===== src/rtl/beta_pkg.sv =====
// beta_pkg: shared encodings for the BETA control sequencer
// Holds the OPCLASS, PCSEL, WDSEL and TRAP_CAUSE codes and the sequencer state type.
package beta_pkg;
  localparam logic [2:0] OP_ALU = 3'd0;
  localparam logic [2:0] OP_LD  = 3'd1;
  localparam logic [2:0] OP_ST  = 3'd2;
  localparam logic [2:0] OP_LDR = 3'd3;
  localparam logic [2:0] OP_BEQ = 3'd4;
  localparam logic [2:0] OP_BNE = 3'd5;
  localparam logic [2:0] OP_JMP = 3'd6;
  localparam logic [2:0] OP_ILL = 3'd7;

  localparam logic [2:0] PCSEL_INC    = 3'd0;
  localparam logic [2:0] PCSEL_OFFSET = 3'd1;
  localparam logic [2:0] PCSEL_JT     = 3'd2;
  localparam logic [2:0] PCSEL_ILLOP  = 3'd3;
  localparam logic [2:0] PCSEL_XADR   = 3'd4;

  localparam logic [1:0] WDSEL_PCINC = 2'd0;
  localparam logic [1:0] WDSEL_ALU   = 2'd1;
  localparam logic [1:0] WDSEL_MEM   = 2'd2;

  localparam logic [1:0] CAUSE_NONE   = 2'd0;
  localparam logic [1:0] CAUSE_ILLOP  = 2'd1;
  localparam logic [1:0] CAUSE_BUSERR = 2'd2;
  localparam logic [1:0] CAUSE_IRQ    = 2'd3;

  typedef enum logic [2:0] {S_FETCH, S_EXEC, S_MEM, S_WB, S_TRAP, S_IRQ} state_t;
endpackage


===== src/rtl/beta_irq_latch.sv =====
// beta_irq_latch: interrupt rising-edge capture with a sticky pending flag
// Ports: i_clk clock; i_rst_n async active-low reset; i_irq level request;
// i_clr clears pending (a new edge in the same cycle wins); o_pend pending flag.
module beta_irq_latch (
  input  logic i_clk,
  input  logic i_rst_n,
  input  logic i_irq,
  input  logic i_clr,
  output logic o_pend
);
  logic r_irq_d, r_pend;
  always_ff @(posedge i_clk or negedge i_rst_n)
    if (!i_rst_n) begin
      r_irq_d <= 1'b0;
      r_pend  <= 1'b0;
    end else begin
      r_irq_d <= i_irq;
      r_pend  <= (i_irq && !r_irq_d) || (r_pend && !i_clr);
    end
  assign o_pend = r_pend;
endmodule


===== src/rtl/beta_pc_sequencer.sv =====
// beta_pc_sequencer: multi-cycle fetch/exec/mem/writeback control FSM for the BETA core
// Ports: CLK, RESET_N (async active-low); OPCLASS, Z, PC31 decode/status inputs; IRQ external
// interrupt; IMEM_RDY, DMEM_RDY memory handshakes; PCSEL, PC_EN PC-unit control; IR_LD,
// IMEM_REQ fetch; DMEM_REQ, DMEM_WE data access; WERF, WASEL, WDSEL register-file write;
// TRAP_CAUSE cause of last trap; INSTR_CNT retired-instruction count.
module beta_pc_sequencer
  import beta_pkg::*;
#(
  parameter int TIMEOUT = 255,
  parameter int TO_W    = 8
) (
  input  logic        CLK,
  input  logic        RESET_N,
  input  logic [2:0]  OPCLASS,
  input  logic        Z,
  input  logic        PC31,
  input  logic        IRQ,
  input  logic        IMEM_RDY,
  input  logic        DMEM_RDY,
  output logic [2:0]  PCSEL,
  output logic        PC_EN,
  output logic        IR_LD,
  output logic        IMEM_REQ,
  output logic        DMEM_REQ,
  output logic        DMEM_WE,
  output logic        WERF,
  output logic        WASEL,
  output logic [1:0]  WDSEL,
  output logic [1:0]  TRAP_CAUSE,
  output logic [31:0] INSTR_CNT
);
  state_t          r_state, w_nxt;
  logic [2:0]      r_op, w_op, r_pcsel, w_wb_pcsel;
  logic            r_z, w_z, w_pend, w_clr, w_wait, w_rdy, w_to, w_wb_werf;
  logic            r_pc_en, r_imem_req, r_dmem_req, r_dmem_we, r_werf, r_wasel;
  logic [1:0]      r_wdsel, r_cause, w_wb_wdsel;
  logic [TO_W-1:0] r_to;
  logic [31:0]     r_cnt;

  assign w_clr = r_state == S_IRQ;

  beta_irq_latch u_irq (
    .i_clk  (CLK),
    .i_rst_n(RESET_N),
    .i_irq  (IRQ),
    .i_clr  (w_clr),
    .o_pend (w_pend)
  );

  // The first FETCH cycle after reset has no request on the bus yet, so a ready
  // there is ignored; waiting and loading only count once the request is up.
  assign w_wait = (r_state == S_FETCH && r_imem_req) || r_state == S_MEM;
  assign w_rdy  = r_state == S_FETCH ? IMEM_RDY : DMEM_RDY;
  assign w_to   = TIMEOUT != 0 && w_wait && !w_rdy && r_to == TO_W'(TIMEOUT - 1);

  // OPCLASS and Z are only valid in EXEC; later states use the captured copies.
  assign w_op = r_state == S_EXEC ? OPCLASS : r_op;
  assign w_z  = r_state == S_EXEC ? Z : r_z;

  assign w_wb_pcsel = w_op == OP_JMP ? PCSEL_JT :
                      w_op == OP_BEQ ? (w_z ? PCSEL_OFFSET : PCSEL_INC) :
                      w_op == OP_BNE ? (w_z ? PCSEL_INC : PCSEL_OFFSET) : PCSEL_INC;
  assign w_wb_werf  = w_op != OP_ST;
  assign w_wb_wdsel = w_op == OP_ALU ? WDSEL_ALU :
                      (w_op == OP_LD || w_op == OP_LDR) ? WDSEL_MEM : WDSEL_PCINC;

  always_comb begin
    w_nxt = S_FETCH;
    case (r_state)
      S_FETCH: w_nxt = w_to ? S_TRAP : (r_imem_req && IMEM_RDY) ? S_EXEC : S_FETCH;
      S_EXEC:  w_nxt = OPCLASS == OP_ILL ? S_TRAP :
                       (OPCLASS inside {OP_LD, OP_ST, OP_LDR}) ? S_MEM : S_WB;
      S_MEM:   w_nxt = w_to ? S_TRAP : DMEM_RDY ? S_WB : S_MEM;
      S_WB:    w_nxt = (w_pend && !PC31) ? S_IRQ : S_FETCH;
      default: w_nxt = S_FETCH;
    endcase
  end

  // Outputs are registered from the next state so each state's controls are
  // valid for the whole cycle spent in it.
  always_ff @(posedge CLK or negedge RESET_N)
    if (!RESET_N) begin
      r_state    <= S_FETCH;
      r_op       <= OP_ALU;
      r_z        <= 1'b0;
      r_to       <= '0;
      r_pcsel    <= PCSEL_INC;
      r_pc_en    <= 1'b0;
      r_imem_req <= 1'b0;
      r_dmem_req <= 1'b0;
      r_dmem_we  <= 1'b0;
      r_werf     <= 1'b0;
      r_wasel    <= 1'b0;
      r_wdsel    <= WDSEL_PCINC;
      r_cause    <= CAUSE_NONE;
      r_cnt      <= '0;
    end else begin
      r_state    <= w_nxt;
      r_op       <= w_op;
      r_z        <= w_z;
      r_to       <= w_nxt != r_state ? '0 : (w_wait && r_to != '1) ? r_to + TO_W'(1) : r_to;
      r_pcsel    <= w_nxt == S_WB ? w_wb_pcsel : w_nxt == S_TRAP ? PCSEL_ILLOP :
                    w_nxt == S_IRQ ? PCSEL_XADR : PCSEL_INC;
      r_pc_en    <= w_nxt inside {S_WB, S_TRAP, S_IRQ};
      r_imem_req <= w_nxt == S_FETCH;
      r_dmem_req <= w_nxt == S_MEM;
      r_dmem_we  <= w_nxt == S_MEM && w_op == OP_ST;
      r_werf     <= (w_nxt == S_WB && w_wb_werf) || w_nxt == S_TRAP || w_nxt == S_IRQ;
      r_wasel    <= w_nxt == S_TRAP || w_nxt == S_IRQ;
      r_wdsel    <= w_nxt == S_WB ? w_wb_wdsel : WDSEL_PCINC;
      r_cause    <= w_nxt == S_TRAP ? (r_state == S_EXEC ? CAUSE_ILLOP : CAUSE_BUSERR) :
                    w_nxt == S_IRQ ? CAUSE_IRQ : r_cause;
      r_cnt      <= r_state == S_WB ? r_cnt + 32'd1 : r_cnt;
    end

  assign PCSEL      = r_pcsel;
  assign PC_EN      = r_pc_en;
  assign IR_LD      = IMEM_RDY && r_imem_req;
  assign IMEM_REQ   = r_imem_req;
  assign DMEM_REQ   = r_dmem_req;
  assign DMEM_WE    = r_dmem_we;
  assign WERF       = r_werf;
  assign WASEL      = r_wasel;
  assign WDSEL      = r_wdsel;
  assign TRAP_CAUSE = r_cause;
  assign INSTR_CNT  = r_cnt;
endmodule


===== config.mk =====
export PLATFORM = ihp-sg13g2
export DESIGN_NAME = beta_pc_sequencer
export DESIGN_NICKNAME = d
export VERILOG_FILES = /design/src/rtl/beta_pkg.sv /design/src/rtl/beta_irq_latch.sv /design/src/rtl/beta_pc_sequencer.sv
export SDC_FILE = /design/constraint.sdc
export NUM_CORES = 1
export LEC_CHECK = 0
export BUFFER_PORTS_ARGS = -buffer_cell sg13g2_buf_2
export CORE_UTILIZATION = 55
export CTS_CLUSTER_DIAMETER = 120
export DETAILED_ROUTE_END_ITERATION = 8
export MAX_ROUTING_LAYER = Metal4
export PLACE_DENSITY_LB_ADDON = 0.1
export SYNTH_ARGS = -nofsm -noshare
export SYNTH_HDL_FRONTEND = slang
export SYNTH_SLANG_ARGS = --single-unit

===== constraint.sdc =====
create_clock -name CLK -period 1.6 [get_ports CLK]
set_input_delay 0.24 -clock CLK [delete_from_list [all_inputs] [get_ports CLK]]
set_output_delay 0.24 -clock CLK [all_outputs]
set_load 0.02 [all_outputs]

==> results by group <==
Cells and area
  – Antenna cell count: 0
  – Multi-input combinational cell area: 0.00190 sq mm
  – Most frequent standard cell in the layout excluding fill and tap cells: sg13g2_dfrbpq_1
  – Sequential cell area: 0.00299 sq mm
  – Highest-count cells in the layout ignoring fill and taps: 61 x sg13g2_dfrbpq_1, 55 x sg13g2_buf_2, 25 x sg13g2_xnor2_1
  – Area overhead of the layout relative to synthesis: 20.8%
  – Layout Nets: 366
  – Number of filler instances in the final layout: 393
  – Fraction of layout instances using a drive strength above 1: 0.207

Global route
  – Initial antenna violation count: 0
  – First-pass GRT wire length: 13.3 mm
  – Via count of the first global-routing pass: 2177
  – GR Util All Layers: 0.0975
  – Maximum number of pins on one net before global-route repair: 17
  – Grt ovf: 0

Yosys
  – Sequential share of the synthesized area: 0.595
  – Mean cell area of the mapped netlist: 19.0 sq um
  – Area of the mapped netlist: 0.00503 sq mm
  – Post-synthesis instance total: 264
  – Cell variety after synth: 28
  – Leading post-synthesis cells by cell area: sg13g2_dfrbpq_1 59%, sg13g2_xnor2_1 7.2%, sg13g2_xor2_1 2.9%
  – Yosys warning count: 1
  – Top-area cell type share of the netlist area: 0.595
  – Synth Net Count: 274
  – Top_reg_cell synth: sg13g2_dfrbpq_1
  – Cell type with the largest total area after synthesis: sg13g2_dfrbpq_1
  – Yosys reg bits: 61

Drt
  – Drt drc: 0
  – Metal2 routed wirelength after detailed routing: 4.44 mm
  – DR vias/cell: 5.75
  – Routed wire length per instance: 23.1 um
  – Via count: 2054
  – Starting DRT DRC Count: 160
  – Routed Antenna Nets: 0
  – Post-Route WL: 8.24 mm
  – Routed wl Metal3: 3.77 mm
  – Length of routed Metal4 wiring: 25 um
  – Length of the first detailed-routing pass in iterations: 4

STA
  – Least-Margin Pin Slew: 0.342 ns
  – FMAX: 714 MHz
  – Tcrit/Tclk final: 0.875
  – Worst slew margin relative to its limit: 0.864
  – Final Max Tran Viols: 0
  – Unrepaired setup endpoints after global routing: false
  – Final setup fails: 0
  – Period minus WS final: 1.40 ns
  – Setup total negative slack: 0 ns
  – Layout Skew: 0.00474 ns
  – Max-fanout violation count: 1
  – Final hold violations: 0

Setup path
  – Buf+Inv Stages, Crit Path: 0
  – Largest fanout on the critical path: 8
  – Crit path kind: register to register
  – Cell mode on critical path: sg13g2_nand4_1
  – Sort of element at the start of the critical path: register
  – WP data arrival: 1.61 ns
  – Cell class contributing the biggest share of worst-path delay: simple AND/OR/NAND/NOR gates
  – Critical path's largest stage delay: 0.33 ns
  – Sequence of cells on the critical path: nand4_1, or4_1, nor4_2, nand4_1, xnor2_1
  – Slowest cell on the critical path: sg13g2_nor4_2
  – Worst path required time: 1.81 ns
  – Element type at the critical path end: register

Floorplan
  – Die X-Extent: 131 um
  – Standard-cell rows: 24
  – Top-level I/O count: 56
  – Core area: 0.00862 sq mm
  – Starting Density: 0.583
  – Die Footprint: 0.0171 sq mm
  – Die Height: 131 um
  – Number of tap cells added at floorplan: 0

Placed design
  – Count of input and output buffers: 55
  – HPWL reported at the end of detailed placement: 6.54 mm
  – Final weighted congestion of routability-driven global placement: 0.610

Pwr
  – Switching share of power: 0.221
  – Peak supply drop: 0.00659 V
  – Part of the total power dissipated in sequential elements: 0.557
  – Pwr dens: 744 mW/mm^2
  – Internal Dissipation: 3.52 mW
  – Share of total power in combinational logic: 0.187
  – Clock share of power: 0.256
  – Pleak: 200 nW
  – Post-layout total power: 4.52 mW
  – Switching component of the power: 0.997 mW

Min path
  – Worst Hold Class: primary input to asynchronous set/reset pin

Clocking
  – Insertion delay of the later-clocked pin in the worst-skew pair: 0.33 ns
  – Root buffer cell: sg13g2_buf_4
  – CTS tree: done
  – CTS H-Tree Depth: 4
  – Clock-pin slew reported for the worst setup and hold paths after clock tree synthesis: 0.03 ns
  – Clock Path Buffers: 2
  – TritonCTS Sinks: 61
  – Number of buffers added by the clock tree synthesis step: 17
  – Setup fix buffers added after clock tree synthesis: 0

Status
  – Run status: complete, but fails checks
  – Violations in the final reports: max-fanout violations

Flow run
  – Max-capacitance violation count: 0
logic make-up after synthesis:
family,after synthesis,share of synthesized area
flip-flops,61,0.595
multiplexers,3,0.0108
AO/OA/AOI/OAI,26,0.0498
buffers and inverters,23,0.0282
AND/OR/NAND/NOR,116,0.216
XOR/XNOR,35,0.101
what timing repair did:
action / 4_1_cts / 5_1_grt
hold buffers: 0 / 1
setup endpoints to repair: 0 / 1
hold endpoints to repair: 0 / 1
resized for setup: 0 / 1
sequential cells by signal, summed over array words and instances, names as in the netlist:
register,cells
PCSEL,3
DMEM_REQ,1
u_irq.o_pend,1
DMEM_WE,1
WERF,1
TRAP_CAUSE,2
WDSEL,2
u_irq.r_irq_d,1
PC_EN,1
IMEM_REQ,1
r_z,1
r_op,3
r_state,3
INSTR_CNT,32
r_to,8
power groups by stage:
| stage | clock (mW) | sequential (mW) | combinational (mW) |
|---|---|---|---|
| floorplan | 0 | 2.59 | 0.504 |
| global placement | 0 | 2.52 | 0.848 |
| detailed placement | 0 | 2.54 | 0.846 |
| CTS | 1.18 | 2.52 | 0.853 |
| global route | 1.25 | 2.54 | 0.944 |
| finish | 1.16 | 2.51 | 0.845 |
metrics by stage:
stage / cell area, sq um / instances / util / worst slack (ns) / hold WS (ns)
global placement: 5640 / 336 / 0.654 / 0.181 / 0.270
CTS: 6050 / 356 / 0.702 / 0.109 / 0.00246
floorplan: 5030 / 264 / - / 0.185 / 0.272
detailed placement: 5640 / 336 / 0.654 / 0.115 / 0.272
global route: 6070 / 357 / 0.704 / 0.0772 / 0.113
finish: 6070 / 357 / 0.704 / 0.200 / 0.132
area by class of cell:
class / instances / area share
Multi-Input combinational cell: 180 / 0.313
Clock buffer: 17 / 0.0645
Clock inverter: 3 / 0.00269
Timing Repair Buffer: 78 / 0.111
Inverter: 18 / 0.0161
Sequential cell: 61 / 0.492
worst paths after layout:
check | from | to | slack (ns) | cells past startpoint
min in group CLK | Z | r_z | 0.15 | 2
max in group asynchronous | RESET_N | INSTR_CNT[26] | 0.98 | 3
hold reg to reg | INSTR_CNT[31] | INSTR_CNT[31] | 0.28 | 1
hold / removal | RESET_N | r_state[1] | 0.13 | 1
setup reg to reg | INSTR_CNT[0] | INSTR_CNT[26] | 0.20 | 5
setup / recovery | INSTR_CNT[0] | INSTR_CNT[26] | 0.20 | 5
routing by layer:
layer   global-route usage  part of all wire  vias to the layer above
Metal1                   -                 -                     1125
Metal2               0.177              0.54                      917
Metal3               0.111              0.46                       12
Metal4                   0            0.0030                        0
Metal5                   -                 0                        -
Yosys cell counts (all sizes together), types with 7 or more instances:
cell and number:
or2 11, o21ai 11, xor2 10, a21oi 10
nor2 18, inv 18, nand3 12, nor3 7
and2 14, nand4 12, xnor2 25, dfrbpq 61
nand2 16
(Power assumes the default switching activity.)
